**src/rtl/instr_sequencer.sv**
```systemverilog
// Instruction recorder/player: stores up to DEPTH {torque,dir} entries and plays them back,
// one step per STEP_CYCLES clocks. Define SEQ_LOOP_EN to add the 'loop' input for continuous replay.
module instr_sequencer #(
    parameter int DEPTH       = 16,
    parameter int DIR_W       = 2,
    parameter int TORQUE_W    = 2,
    parameter int STEP_CYCLES = 50_000_000
) (
    input  logic                            CLOCK_50,
    input  logic                            rst,
    input  logic                            save,
    input  logic                            delete,
    input  logic                            execute,
    input  logic                            clear,
`ifdef SEQ_LOOP_EN
    input  logic                            loop,
`endif
    input  logic [DIR_W+TORQUE_W-1:0]       instr_in,
    output logic [DIR_W-1:0]                dir_out,
    output logic [TORQUE_W-1:0]             torque_out,
    output logic                            motion_valid,
    output logic [$clog2(DEPTH)-1:0]        step_idx,
    output logic [$clog2(DEPTH+1)-1:0]      count,
    output logic                            full,
    output logic                            empty,
    output logic                            done
);

    localparam int IW    = DIR_W + TORQUE_W;
    localparam int IDX_W = $clog2(DEPTH);
    localparam int CNT_W = $clog2(DEPTH + 1);
    localparam int TMR_W = (STEP_CYCLES > 1) ? $clog2(STEP_CYCLES) : 1;

    typedef enum logic {S_IDLE, S_RUN} state_t;

    state_t               r_state, w_state_nxt;
    logic [IW-1:0]        r_mem [DEPTH];
    logic [CNT_W-1:0]     r_count, w_count_nxt;
    logic [IDX_W-1:0]     r_step_idx, w_step_nxt;
    logic [TMR_W-1:0]     r_timer, w_timer_nxt;
    logic [DIR_W-1:0]     r_dir, w_dir_nxt;
    logic [TORQUE_W-1:0]  r_torque, w_torque_nxt;
    logic                 r_valid, w_valid_nxt;
    logic                 r_done, w_done_nxt;
    logic                 r_full, r_empty;
    logic                 w_mem_we;
    logic                 w_tc;
    logic                 w_last;
    logic                 w_loop;
    logic [IDX_W-1:0]     w_rd_idx;
    logic [IW-1:0]        w_rd_data;

`ifdef SEQ_LOOP_EN
    assign w_loop = loop;
`else
    assign w_loop = 1'b0;
`endif

    assign w_tc   = (r_timer == TMR_W'(STEP_CYCLES - 1));
    assign w_last = ((CNT_W'(r_step_idx) + CNT_W'(1)) == r_count);

    // The read port serves both the execute load (entry 0) and step advance,
    // so it is driven outside the next-state block to keep the comb graph acyclic.
    assign w_rd_idx  = (r_state == S_RUN && !w_last) ? r_step_idx + IDX_W'(1) : '0;
    assign w_rd_data = r_mem[w_rd_idx];

    always_ff @(posedge CLOCK_50 or posedge rst) begin
        if (rst) r_state <= S_IDLE;
        else     r_state <= w_state_nxt;
    end

    always_comb begin
        w_state_nxt  = r_state;
        w_count_nxt  = r_count;
        w_step_nxt   = r_step_idx;
        w_timer_nxt  = r_timer;
        w_dir_nxt    = r_dir;
        w_torque_nxt = r_torque;
        w_valid_nxt  = r_valid;
        w_done_nxt   = 1'b0;
        w_mem_we     = 1'b0;

        if (clear) begin
            w_state_nxt  = S_IDLE;
            w_count_nxt  = '0;
            w_step_nxt   = '0;
            w_timer_nxt  = '0;
            w_dir_nxt    = '0;
            w_torque_nxt = '0;
            w_valid_nxt  = 1'b0;
        end else if (r_state == S_IDLE) begin
            // Only the highest-priority pulse is considered, even if it is then ignored.
            if (execute) begin
                if (!r_empty) begin
                    w_state_nxt  = S_RUN;
                    w_step_nxt   = '0;
                    w_timer_nxt  = '0;
                    w_dir_nxt    = w_rd_data[DIR_W-1:0];
                    w_torque_nxt = w_rd_data[IW-1:DIR_W];
                    w_valid_nxt  = 1'b1;
                end
            end else if (delete) begin
                if (!r_empty) w_count_nxt = r_count - CNT_W'(1);
            end else if (save) begin
                if (!r_full) begin
                    w_mem_we    = 1'b1;
                    w_count_nxt = r_count + CNT_W'(1);
                end
            end
        end else begin
            if (!w_tc) begin
                w_timer_nxt = r_timer + TMR_W'(1);
            end else begin
                w_timer_nxt = '0;
                if (!w_last || w_loop) begin
                    w_step_nxt   = w_rd_idx;
                    w_dir_nxt    = w_rd_data[DIR_W-1:0];
                    w_torque_nxt = w_rd_data[IW-1:DIR_W];
                end else begin
                    w_state_nxt  = S_IDLE;
                    w_step_nxt   = '0;
                    w_dir_nxt    = '0;
                    w_torque_nxt = '0;
                    w_valid_nxt  = 1'b0;
                    w_done_nxt   = 1'b1;
                end
            end
        end
    end

    always_ff @(posedge CLOCK_50 or posedge rst) begin
        if (rst) begin
            r_count    <= '0;
            r_step_idx <= '0;
            r_timer    <= '0;
            r_dir      <= '0;
            r_torque   <= '0;
            r_valid    <= 1'b0;
            r_done     <= 1'b0;
            r_full     <= 1'b0;
            r_empty    <= 1'b1;
        end else begin
            r_count    <= w_count_nxt;
            r_step_idx <= w_step_nxt;
            r_timer    <= w_timer_nxt;
            r_dir      <= w_dir_nxt;
            r_torque   <= w_torque_nxt;
            r_valid    <= w_valid_nxt;
            r_done     <= w_done_nxt;
            r_full     <= (w_count_nxt == CNT_W'(DEPTH));
            r_empty    <= (w_count_nxt == '0);
        end
    end

    // Program storage carries no reset; only entries below count are ever read.
    always_ff @(posedge CLOCK_50) begin
        if (w_mem_we) r_mem[r_count[IDX_W-1:0]] <= instr_in;
    end

    assign dir_out      = r_dir;
    assign torque_out   = r_torque;
    assign motion_valid = r_valid;
    assign step_idx     = r_step_idx;
    assign count        = r_count;
    assign full         = r_full;
    assign empty        = r_empty;
    assign done         = r_done;

endmodule

```
**config.mk**
```make
export PLATFORM = asap7
export DESIGN_NAME = instr_sequencer
export DESIGN_NICKNAME = d
export VERILOG_FILES = /design/src/rtl/instr_sequencer.sv
export SDC_FILE = /design/constraint.sdc
export NUM_CORES = 1
export LEC_CHECK = 0
export BUFFER_PORTS_ARGS = -buffer_cell BUFx2_ASAP7_75t_R
export CAP_MARGIN = 25
export CORE_MARGIN = 1
export CORE_UTILIZATION = 67
export CORNER = TC
export CTS_CLUSTER_DIAMETER = 40
export DETAILED_ROUTE_END_ITERATION = 7
export GPL_TIMING_DRIVEN = 0
export PLACE_DENSITY_LB_ADDON = 0.12
export SLEW_MARGIN = 20
export SYNTH_ARGS = -nofsm -noshare
export SYNTH_HDL_FRONTEND = slang
export SYNTH_SLANG_ARGS = --single-unit
```
**constraint.sdc**
```tcl
# times in ps, capacitances in fF
create_clock -name CLOCK_50 -period 1070 [get_ports CLOCK_50]
set_input_delay 160.5 -clock CLOCK_50 [delete_from_list [all_inputs] [get_ports CLOCK_50]]
set_output_delay 160.5 -clock CLOCK_50 [all_outputs]
set_load 0.5 [all_outputs]
```
**Word level (Yosys, flattened, before mapping)**

Memories as Yosys holds them, arrays and structs flattened.
Index checks and enable logic that the tools add are counted.

- Memories kept: 1
- Word-level logic and storage cells: 84
- Output and inout bits: 17
- RAM bits: 64
- Bits of input ports: 10
- Register bits: 44

- Reduce and logical (&&, ||, !) cells: 7
- Add/sub/neg operators: 5
- Equal/unequal tests: 6
- Multiplexer cells: 55

Memory list:

| name | words | bits a word | rd ports | clocked after memory_dff | write ports | RTL line | RTL |
|---|---|---|---|---|---|---|---|
| r_mem | 16 | 4 | 1 | 0 | 1 | 37 | `logic [IW-1:0] r_mem [DEPTH];` |

Operator list:

| kind | count |
|---|---|
| 26-bit 2-to-1 mux | 5 |
| 5-bit 2-to-1 mux | 7 |
| 4-bit 2-to-1 mux | 7 |
| 26-bit by 1-bit adder with 26-bit output (second input constant) | 1 |
| 26-bit equality test (second input constant) | 1 |
| 1-bit 2-to-1 mux | 24 |
| 2-bit 2-to-1 mux | 12 |
| 3-bit by 2-bit inequality test with 1-bit output (second input constant) | 2 |
| 4-bit by 1-bit adder with 5-bit output (second input constant) | 1 |
| 5-bit by 1-bit adder with 5-bit output (second input constant) | 1 |
| 5-bit equality test | 1 |
| 5-bit equality test (second input constant) | 1 |
| 5-bit zero test | 1 |
| 5-bit by 1-bit subtractor with 5-bit output (second input constant) | 1 |
| 4-bit by 1-bit adder with 4-bit output (second input constant) | 1 |
| 4-bit AND reduction | 1 |
| 3-bit inequality test (second input constant) | 1 |
| 3-bit AND reduction | 1 |
| 3-bit nonzero test | 1 |
| 2-bit AND reduction | 1 |
| 1-bit logical AND | 1 |
| 1-bit zero test | 1 |

**Depth between registers and ports, before layout**

Gate-level depths: netlist (run 1).
An unclocked memory read counts as a cell.

- Word-level depth: 10
- Gate-level depth with buffers: 10
- Gate-level depth less buffers: 8

**Least setup slack after synthesis (run 1)**

Ideal clock, no wire load.

- Path type: input -> register
- From: input clear
- To: register r_timer[12]
- Path slack: 618.4 ps
- Required time: 1,049.1 ps
- Path buffers: 2
- Data arrival time: 430.7 ps
- Cell stages on the path: 10
- Library setup time: 20.9 ps
- Path through: BUFx6f > INVx4 > OA211x2 > BUFx3 > OR4x1 > OR2x2 > OR3x1 > OR2x2 > NAND2x1 > AND3x1

- Cells in the longest elaborated chain, start to end: 2
- Elaborated cells between the ends (all ways): 4
- Classes of those cells: eq/ne: 1; mux: 1; reduce/logical: 2

RTL lines:

| what | RTL line | RTL |
|---|---|---|
| start, declared | 14 | `input logic clear,` |
| 3-bit inequality test (no source line) / 3-bit nonzero test (equally long branches) | -- |  |
| 2-bit AND reduction (no source line) | -- |  |
| end signal, assigned | 145 | `r_timer <= w_timer_nxt;` |
| end, declared | 40 | `logic [TMR_W-1:0] r_timer, w_timer_nxt;` |

Several ways; a longest one is shown, not always the timed one.
A chain may end at the register's enable or synchronous reset.

**Worst setup path in the final report (run 1)**

- From: register r_step_idx[1], in the netlist step_idx[1]
- To: output step_idx[1]

RTL lines:

| what | RTL line | RTL |
|---|---|---|
| start, declared | 39 | `logic [IDX_W-1:0] r_step_idx, w_step_nxt;` |
| start signal, assigned | 144 | `r_step_idx <= w_step_nxt;` |
| end, declared | 22 | `output logic [$clog2(DEPTH)-1:0] step_idx,` |

No word-level cell between the ends.

==> key figures, run 1 <==
Critical path
  – Cell family with most CP delay: buffers and inverters
  – Crit Path Max Fanout: 10
  – Critical Path Source Type: flip-flop
  – WS Path Type: reg2out
  – CP endpoint kind: output pin
  – Slowest stage delay, CP: between 70 and 80 ps
  – WP data arrival: 251 ps
  – CP max-delay cell: DFFASRHQNx1
  – CP Data Required Time: ~910 ps
  – Crit-path most repeated cell: BUFx2
  – Crit-path cells: BUFx2 > INVx1 > BUFx2
  – Buf/Inv on CP: 3

Clock tree
  – # Post-CTS Setup Buffers: 0
  – Worst-Skew Late Latency: around 70 ps
  – Post_cts resized: 0
  – CTS Buffer Depth: 2
  – Clock root buffer: BUFx4
  – Clock sink count: 108
  – H-Tree Level Count: 3
  – CTS clk-pin slew, worst paths: between 30 and 40 ps
  – Hold_buf cts: 0
  – Num CTS Buffers: 9
  – TritonCTS clock tree: built

Logic synthesis
  – Top-count cell post-synth: NAND2x1
  – Post-Syn Area: between 80 and 90 um2
  – Syn Inst Count: between 600 and 700
  – Yosys reg bits: between 100 and 150
  – Sequential share of the synthesized area: 42.24%
  – Synth top area share: between 20 and 25%
  – Ranking of synthesized cells by area: DFFHQNx1, DFFASRHQNx1, NAND2x1, OA21x2, AO21x1
  – Syn_area_per_cell: between 0.1 and 0.15 um2
  – Yosys cell types: 41
  – Synth Flop Type: DFFHQNx1
  – Cell taking the most area after synthesis: DFFHQNx1
  – Top post-synthesis cells by count: NAND2x1, DFFHQNx1, OA21x2, AO21x1, DFFASRHQNx1
  – YS warnings: 1
  – Post-synth ARST share: roughly two fifths

Die
  – Ports: 27
  – Rows: roughly 40
  – Initial Util: roughly two thirds
  – Height of the die: about 13 um
  – Die width: roughly 13 um
  – Core ar.: approximately 120 um2
  – Die area: about 170 um2

Global routing
  – Vias in the first global route: between 5k and 6k
  – Tot GR Track Use: a little under an eighth
  – First-pass GRT wire length: ~2.6 mm
  – Grt total ovfl: 0
  – Largest net degree at the start of global routing: 23

Power and ir drop
  – Cell Pwr Density: between 2000 and 3000 nW/um2
  – VDD IR max: about 2.7 mV
  – Clock power frac: a little under a third
  – Sw Ratio: between 30% and 40%
  – Switching pwr: around 81 uW
  – Cell Int Power: 174.8 uW
  – Leak: roughly 0.081 uW
  – Flop pwr share: 46.0%
  – Combinational share of power: approximately 23%

Worst hold path
  – Tightest Hold Check Type: reg2reg

Finish
  – Share of cells above drive strength 1: 29.42%
  – Filler cells: ~600
  – Layout Utilization: 75.28%
  – Post-Layout Cell Count: ~790
  – P&R area growth vs syn: 10.79%
  – Ant. Diodes: 0
  – Final net count: between 700 and 800
  – Design Area, Final: around 93 um2

Routing
  – Avg WL per Cell: between 2 and 2.5 um
  – DR vias/cell: 7.469
  – Routed WL: between 1.5 and 2 mm
  – Initial DRT Pass Iterations: 6
  – DRC viols: 0
  – Initial DRC Count: around 180
  – Vias post-DR: between 5k and 6k
  – ANT nets after route: 0

Placed design
  – Port buffer count: 24
  – Pre-CTS setup slack: about 600 ps
  – Gpl congestion: around 0.58
  – Placed instance area: 90.24 um2
  – Dpl cells: between 700 and 800
  – DP HPWL: about 1.2 mm

Timing
  – Worst slew pin tran: between 80 and 90 ps
  – Final setup TNS: 0 ps
  – Setup Skew: roughly 6.3 ps
  – Endpoints failing hold: 0
  – Final worst setup slack: between 600 and 700 ps
  – Endpoints failing setup: 0
  – Peak Freq: between 2000 and 2500 MHz
  – Slew Limit Headroom: 71.91%
  – Post-route minimum period: ~410 ps
  – Tcrit/Tclk final: about two fifths
  – Max-slew violation count: 0
  – RSZ-0062 raised after global routing: no

Status
  – Status: completed

Job
  – Max-cap check violation count: 0
[metrics by stage]
stage | hold WS (ps) | power, uW
after global routing | 60.61 | 262.2
after CTS | 58.62 | 255.6
final | 58.74 | 256.1
after global placement | 60.32 | 178.5
after detailed placement | 60.42 | 180.0
after floorplan | 57.86 | 169.2
[registers in the layout, indices dropped and copies added (netlist names)]
register      flops
r_timer          26
done              1
r_mem            64
torque_out        2
count             5
r_state           1
dir_out           2
full              1
motion_valid      1
empty             1
step_idx          4
[logic make-up after synthesis]
| logic type | share of synthesized area (%) |
|---|---|
| AO/OA/AOI/OAI | 22.16 |
| AND/OR/NAND/NOR | 26.47 |
| flip-flops | 42.24 |
| XOR/XNOR | 2.701 |
| other | 0.05227 |
| buffers and inverters | 6.377 |
[power by group through the flow]
stage | registers (uW) | logic [uW] | clock network (uW)
after floorplan | 121 | 48.0 | 0
after global placement | 122 | 56.6 | 0
after detailed placement | 122 | 57.9 | 0
after CTS | 118 | 58.1 | 79.6
after global routing | 118 | 61.2 | 82.6
final | 118 | 58.5 | 79.7
[final timing paths]
kind,from,endpoint,slack (ps),cells after the start
worst max-delay path,step_idx[1]$_DFFE_PP0P_,step_idx[1],659,3
worst min-delay path,r_timer[2]$_DFFE_PP0P_,r_timer[2]$_DFFE_PP0P_,59,1
worst max register to register,step_idx[1]$_DFFE_PP0P_,torque_out[0]$_DFFE_PP0P_,673,9
worst min register to register,r_timer[2]$_DFFE_PP0P_,r_timer[2]$_DFFE_PP0P_,59,1
max in group asynchronous,rst,empty$_DFF_PP1_,904,4
min in group asynchronous,rst,count[1]$_DFF_PP0_,84,2
[cell usage in the layout (no fill, tap or decap), types with 12 or more instances in the layout]
master / count
AND2x2: 22
AND3x1: 28
AO21x1: 44
AOI21x1: 12
BUFx2: 56
DFFASRHQNx1: 44
DFFHQNx1: 64
INVx1: 41
NAND2x1: 69
NOR2x1: 43
OA21x2: 58
OAI21x1: 19
OR2x2: 13
OR3x1: 42
TIEHIx1: 44
[routing by layer]
metal | wire length, um | global-route usage, % | vias up
M1 | - | - | 2236
M5 | 19 | 1.931 | 0
M6 | 0 | 0 | 0
M2 | 597 | 27.87 | 3223
M7 | 0 | 0 | -
M4 | 188 | 2.839 | 31
M3 | 810 | 23.08 | 403
[layout make-up]
type	instances	area, um2	area share [%]
Inverter	45	2.056	2.218
Tap cell	82	2.391	2.579
Tie cell	44	1.925	2.076
Timing Repair Buffer	26	2.274	2.454
Multi-Input combinational cell	429	42.95	46.34
Sequential cell	108	35.34	38.13
Clock inverter	5	0.6707	0.7235
Buffer	39	3.295	3.555
Clock buffer	11	1.793	1.935
Note: power is estimated with default switching activity, not from simulation.
==> inputs of run 2 (changes only) <==
--- a/config.mk
+++ b/config.mk
@@ -8,7 +8,7 @@
 export BUFFER_PORTS_ARGS = -buffer_cell BUFx2_ASAP7_75t_R
 export CAP_MARGIN = 25
 export CORE_MARGIN = 1
-export CORE_UTILIZATION = 67
+export CORE_UTILIZATION = 56
 export CORNER = TC
 export CTS_CLUSTER_DIAMETER = 40
 export DETAILED_ROUTE_END_ITERATION = 7
==> constraint.sdc (replaced) <==
# times in ps, capacitances in fF
create_clock -name CLOCK_50 -period 350 [get_ports CLOCK_50]
set_input_delay 52.5 -clock CLOCK_50 [delete_from_list [all_inputs] [get_ports CLOCK_50]]
set_output_delay 52.5 -clock CLOCK_50 [all_outputs]
set_load 0.5 [all_outputs]
==> run 2 against run 1 <==
The run now ends with setup timing unresolved. Power grew to 3.1 times the previous value. Sequential power grew to 3.0 times the previous value. Hold slack worse by 57 ps. Routed wire length is 6.6% higher. Sequential share of layout area is 1.1 points lower. Die area is 17% higher. Via count is 1.7% higher. Design area is 3.1% higher. Critical endpoint is now torque_out[0]$_DFFE_PP0P_. Largest cell class unchanged.
==> key figures, run 2 (synthesis gave the netlist of run 1 again) <==
Job
  – Max-cap check violation count: 0

Critical path
  – RR Startpoint: step_idx[1]$_DFFE_PP0P_
  – Worst R2R Path Depth: 9
  – Critical Path Source Type: flip-flop
  – WS Path Type: reg2reg
  – CP Data Required Time: 415 ps
  – Crit Path Max Fanout: 7
  – Slowest stage delay, CP: 80 ps
  – Crit-path cells: XOR2x1 > OR3x1 > OA211x2 > AO221x2 > AND2x4 > BUFx12f > OA211x2 > OA21x2 > AO21x2
  – CP max-delay cell: DFFASRHQNx1
  – WP data arrival: 435 ps
  – R2R Path End: torque_out[0]$_DFFE_PP0P_
  – CP endpoint kind: flip-flop
  – Crit-path most repeated cell: OA211x2
  – FF-to-FF setup slack: -20 ps

Clock tree
  – CTS Buffer Depth: 2
  – CTS clk-pin slew, worst paths: between 30 and 40 ps
  – Clock root buffer: BUFx4
  – H-Tree Level Count: 3
  – Num CTS Buffers: 9
  – TritonCTS clock tree: built
  – Worst-Skew Late Latency: slightly below 70 ps
  – Clock sink count: between 100 and 150

Timing
  – Slew Limit Headroom: between 60 and 70%
  – Max-slew violation count: 0
  – Final setup TNS: -90.31 ps
  – Endpoints failing hold: 0
  – Worst slew pin tran: between 100 and 150 ps
  – Setup Skew: 5.248 ps
  – Post-route minimum period: between 300 and 400 ps
  – Endpoints failing setup: 8
  – Final worst setup slack: -19.78 ps
  – Peak Freq: 2704 MHz
  – RSZ-0062 raised after global routing: yes
  – Tcrit/Tclk final: 105.7%

Global routing
  – Tot GR Track Use: between 10 and 15%
  – Vias in the first global route: 5586
  – Grt total ovfl: 0
  – First-pass GRT wire length: around 2.7 mm
  – Largest net degree at the start of global routing: 24

Placed design
  – Dpl cells: 778
  – Port buffer count: 24
  – Gpl congestion: between 0.5 and 0.6
  – DP HPWL: between 1 and 1.5 mm

Finish
  – Post-Layout Cell Count: between 800 and 900
  – FF+latch area: ~35 um2
  – Most frequent cells in the layout: NAND2x1, DFFHQNx1, OA21x2
  – Ant. Diodes: 0
  – Commonest non-fill, non-tap cell in the layout: NAND2x1
  – P&R area growth vs syn: 14.18%
  – Multi-input logic area: approximately 43 um2
  – Max reg flops: between 60 and 70
  – Filler cells: ~780
  – Share of cells above drive strength 1: about a third
  – Final net count: 741

Die
  – Initial Util: 57.97%
  – Die area: between 200 and 250 um2
  – Height of the die: between 10 and 15 um
  – Core ar.: around 140 um2
  – Rows: 44
  – Ports: 27
  – Die width: about 14 um

Routing
  – M2 WL: 648 um
  – ANT nets after route: 0
  – DRC viols: 0
  – WL M3: between 800 and 900 um
  – Initial DRC Count: ~120
  – Avg WL per Cell: roughly 2.1 um
  – Routed WL: 1.722 mm
  – Vias post-DR: roughly 6.0k
  – M4 wire len: 149 um
  – DR vias/cell: around 7.3
  – Initial DRT Pass Iterations: 4

Status
  – Failing checks: setup timing
  – Status: complete, but fails checks

Power and ir drop
  – VDD IR max: roughly 4.0 mV
  – Cell Pwr Density: approximately 8300 nW/um2
  – Leak: a little under 0.09 uW

Worst hold path
  – Tightest Hold Check Type: in2async
-- run 2: timing repair --
| action | CTS | global route |
|---|---|---|
| endpoints found under the setup margin | 37 | 21 |
| setup buffers | 16 | 12 |
| resized for setup | 12 | 4 |
| endpoints found under the hold margin | 1 | 0 |
| cloned | 2 | 0 |
| hold buffers | 1 | 0 |
| pin swaps | 12 | 6 |
-- run 2: worst max-delay path by stage --
| stage | start | to | slack [ps] | cells after the start |
|---|---|---|---|---|
| floorplan | r_timer[1]$_DFFE_PP0P_ | r_timer[22]$_DFFE_PP0P_ | -11 | 8 |
| finish | step_idx[1]$_DFFE_PP0P_ | torque_out[0]$_DFFE_PP0P_ | -20 | 9 |
| detailed placement | step_idx[1]$_DFFE_PP0P_ | torque_out[0]$_DFFE_PP0P_ | -39 | 9 |
| global route | step_idx[1]$_DFFE_PP0P_ | torque_out[0]$_DFFE_PP0P_ | -26 | 9 |
| CTS | count[1]$_DFF_PP0_ | torque_out[0]$_DFFE_PP0P_ | -15 | 10 |
| global placement | step_idx[1]$_DFFE_PP0P_ | torque_out[0]$_DFFE_PP0P_ | -38 | 9 |
-- run 2: per-layer routing --
| layer | part of all wire [%] | GRT usage, % |
|---|---|---|
| M7 | 0 | 0 |
| M6 | 0.23 | 0 |
| M5 | 1.9 | 2.698 |
| M4 | 8.7 | 1.844 |
| M3 | 51 | 23.16 |
| M2 | 38 | 25.01 |
-- run 2: metrics by stage --
stage	cell area, um2	hold slack [ps]	setup WS [ps]	utilization [%]	total power, uW
4_1_cts	94.46	0.8542	-14.93	65.44	795.6
5_1_grt	95.54	0.09926	-25.64	66.19	818.1
2_1_floorplan	85.56	57.35	-11.13	-	517.0
6_report	95.54	1.903	-19.78	66.19	797.6
3_3_place_gp	89.87	59.02	-38.27	62.26	547.5
3_5_place_dp	90.15	59.35	-38.96	62.45	550.2
-- run 2: power breakdown --
part | switching (uW) | internal, uW | leakage (uW) | total (uW)
combinational | 103 | 93.4 | 0.0642 | 196
clock | 124 | 120 | 0.00312 | 244
sequential | 17.5 | 340 | 0.0201 | 357
total | 245 | 553 | 0.0874 | 798
-- run 2: cell type report --
| cell class | instances | area share, % |
|---|---|---|
| timing repair buffer | 56 | 5.082 |
| tie | 44 | 2.014 |
| clock buffer | 12 | 2.091 |
| buffer | 38 | 3.525 |
| multi-input combinational | 429 | 45.11 |
| inverter | 45 | 2.197 |
| sequential | 108 | 36.99 |
| tap | 88 | 2.686 |
| clock inverter | 4 | 0.3052 |
-- run 2: worst max-delay path, delay by kind of cell, from the launching register on --
family / cells / cell delay (ps)
compound gates: 5 / 170
flops: 1 / 80
simple gates: 2 / 60
xor+xnor: 1 / 32
buf+inv: 1 / 20
==> inputs of run 3 (changes only) <==
--- a/config.mk
+++ b/config.mk
@@ -8,12 +8,13 @@
 export BUFFER_PORTS_ARGS = -buffer_cell BUFx2_ASAP7_75t_R
 export CAP_MARGIN = 25
 export CORE_MARGIN = 1
-export CORE_UTILIZATION = 56
+export CORE_UTILIZATION = 62
 export CORNER = TC
 export CTS_CLUSTER_DIAMETER = 40
 export DETAILED_ROUTE_END_ITERATION = 7
 export GPL_TIMING_DRIVEN = 0
 export PLACE_DENSITY_LB_ADDON = 0.12
+export SETUP_SLACK_MARGIN = 10.0
 export SLEW_MARGIN = 20
 export SYNTH_ARGS = -nofsm -noshare
 export SYNTH_HDL_FRONTEND = slang
==> constraint.sdc (replaced) <==
# times in ps, capacitances in fF
create_clock -name CLOCK_50 -period 344 [get_ports CLOCK_50]
set_input_delay 51.6 -clock CLOCK_50 [delete_from_list [all_inputs] [get_ports CLOCK_50]]
set_output_delay 51.6 -clock CLOCK_50 [all_outputs]
set_load 0.5 [all_outputs]
==> run 3 against run 2 <==
The flow still finishes with violations (setup timing). Non-clock buffer count up 9. Utilization increased by 6.8 points. Sequential share of layout area hardly changed. Flip-flop and latch count unchanged. Design area is 0.12% higher. Via count grew 0.67%. First-iteration DRC count rose by 62%. Count of clock-buffer cells in the layout shrank 3. Power decreased by 5.1%. Register-to-register slack got worse by 10 ps. Highest routed layer is now M5.
==> key figures, run 3 (synthesis gave the netlist of run 1 again) <==
Power and ir drop
  – Clock power frac: 25.2%
  – Switching pwr: between 200 and 300 uW
  – Combinational share of power: 26.9%
  – VDD IR max: 4.080 mV
  – Flop pwr share: a little under half
  – Leak: a little under 0.09 uW
  – Total Power: approximately 760 uW
  – Cell Pwr Density: 7910 nW/um2
  – Cell Int Power: between 500 and 600 uW
  – Sw Ratio: approximately 34%

Finish
  – P&R area growth vs syn: 14.32%
  – Ant. Diodes: 0
  – FF+latch area: between 30 and 40 um2
  – Post-Layout Cell Count: about 830
  – Max reg flops: 64
  – Filler cells: roughly 720
  – Multi-input logic area: 43.16 um2
  – Layout Utilization: around 73%
  – Final net count: between 700 and 800
  – Commonest non-fill, non-tap cell in the layout: NAND2x1
  – Share of cells above drive strength 1: about a third
  – Most frequent cells in the layout: NAND2x1, DFFHQNx1, OA21x2

Status
  – Status: complete, but fails checks
  – Failing checks: setup timing

Routing
  – DRC viols: 0
  – Vias post-DR: 6036
  – Initial DRC Count: just under 200
  – Routed WL: approximately 1.7 mm
  – Initial DRT Pass Iterations: 4
  – Avg WL per Cell: about 2.1 um
  – DR vias/cell: around 7.3
  – ANT nets after route: 0

Job
  – Max-cap check violation count: 0

Die
  – Die width: 13.62 um
  – Rows: 42
  – Height of the die: 13.62 um
  – Initial Util: a little under two thirds
  – Die area: approximately 190 um2
  – Ports: 27
  – Core ar.: between 100 and 150 um2

Timing
  – Post-route minimum period: about 370 ps
  – Final setup TNS: -148.2 ps
  – RSZ-0062 raised after global routing: yes
  – Max-slew violation count: 0
  – Peak Freq: approximately 2700 MHz
  – Slew Limit Headroom: 72.88%
  – Final worst setup slack: -29.80 ps
  – Tcrit/Tclk final: 108.7%
  – Endpoints failing setup: 7
  – Endpoints failing hold: 0
  – Setup Skew: 5.657 ps
  – Worst slew pin tran: a little under 90 ps
  – Final hold slack: roughly 11 ps

Critical path
  – Crit Path Max Fanout: 7
  – CP endpoint kind: flip-flop
  – Slowest stage delay, CP: roughly 66 ps
  – RR Startpoint: count[1]$_DFF_PP0_
  – Crit-path cells: BUFx6f > XOR2x1 > OR3x1 > OA211x2 > AO221x2 > BUFx6f > OA211x2 > OAI21x1 > AND3x1 > OR3x1
  – Critical Path Source Type: flip-flop
  – WS Path Type: reg2reg
  – CP max-delay cell: DFFASRHQNx1
  – WP data arrival: ~430 ps
  – CP Data Required Time: roughly 400 ps
  – FF-to-FF setup slack: -30 ps
  – R2R Path End: torque_out[1]$_DFFE_PP0P_
  – Worst R2R Path Depth: 10

Clock tree
  – CTS Buffer Depth: 2
  – TritonCTS clock tree: built
  – Worst-Skew Late Latency: 70 ps
  – Num CTS Buffers: 9
  – CTS clk-pin slew, worst paths: approximately 33 ps
  – H-Tree Level Count: 3
  – Clock sink count: approximately 110
  – Clock root buffer: BUFx4

Worst hold path
  – Min-delay src: instr_in[2]
  – Worst Hold Path EP: r_mem[12][2]$_DFFE_PP_
  – Tightest Hold Check Type: in2reg
  – Hold Path Stages: 2

Global routing
  – Grt total ovfl: 0
  – Vias in the first global route: roughly 5.5k
  – Largest net degree at the start of global routing: 23
  – Tot GR Track Use: between 10% and 20%
  – First-pass GRT wire length: between 2 and 3 mm

Placed design
  – Gpl congestion: 0.5898
  – DP HPWL: approximately 1.2 mm
  – Dpl cells: between 700 and 800
  – Port buffer count: 24
==> run 3: critical path, delay by kind of cell, from the launching register on <==
kind            cells  cell delay [ps]
compound gates      4              138
simple gates        3               74
flops               1               66
buf+inv             2               51
xor+xnor            1               24
==> run 3: power by group through the flow <==
stage | clock network [uW] | registers [uW] | logic, uW
floorplan | 0 | 377 | 150
global placement | 0 | 379 | 177
detailed placement | 0 | 379 | 182
CTS | 193 | 362 | 201
global route | 203 | 364 | 212
finish | 191 | 362 | 203
==> run 3: final cells by class <==
type	instances	area share [%]
buffer	39	3.627
clock buffer	9	0.9602
clock inverter	7	0.6706
inverter	45	2.180
multi-input combinational	429	45.12
sequential	108	36.95
tap	84	2.561
tie	44	2.012
timing repair buffer	64	5.929
==> run 3: metrics by stage <==
step	instance area, um2	worst slack, ps
after detailed placement	90.40	-34.70
after floorplan	85.69	-17.02
after global placement	89.89	-31.72
after global routing	95.66	-33.27
final	95.66	-29.80
after CTS	94.86	-23.90
==> run 3: metal layers <==
layer / routed length, um / track usage (%)
M5: 24 / 1.965
M7: 0 / 0
M6: 0 / 0
M4: 190 / 2.712
M2: 617 / 27.63
M3: 874 / 25.00
==> run 3: how the worst max path moves through the flow <==
| stage | startpoint | endpoint | slack (ps) | cells after the start |
|---|---|---|---|---|
| floorplan | r_timer[1]$_DFFE_PP0P_ | r_timer[22]$_DFFE_PP0P_ | -17 | 8 |
| global placement | r_timer[1]$_DFFE_PP0P_ | r_timer[22]$_DFFE_PP0P_ | -32 | 8 |
| detailed placement | r_timer[1]$_DFFE_PP0P_ | r_timer[22]$_DFFE_PP0P_ | -35 | 8 |
| CTS | count[1]$_DFF_PP0_ | torque_out[1]$_DFFE_PP0P_ | -24 | 10 |
| global route | count[1]$_DFF_PP0_ | torque_out[1]$_DFFE_PP0P_ | -33 | 10 |
| finish | count[1]$_DFF_PP0_ | torque_out[1]$_DFFE_PP0P_ | -30 | 10 |
==> run 3: what timing repair did <==
item,CTS,global route
gates resized for setup,10,1
setup buffers,24,9
pin swaps,12,6
hold endpoints to repair,6,0
endpoints found under the setup margin,60,28
hold buffers,3,0
cloned,2,0
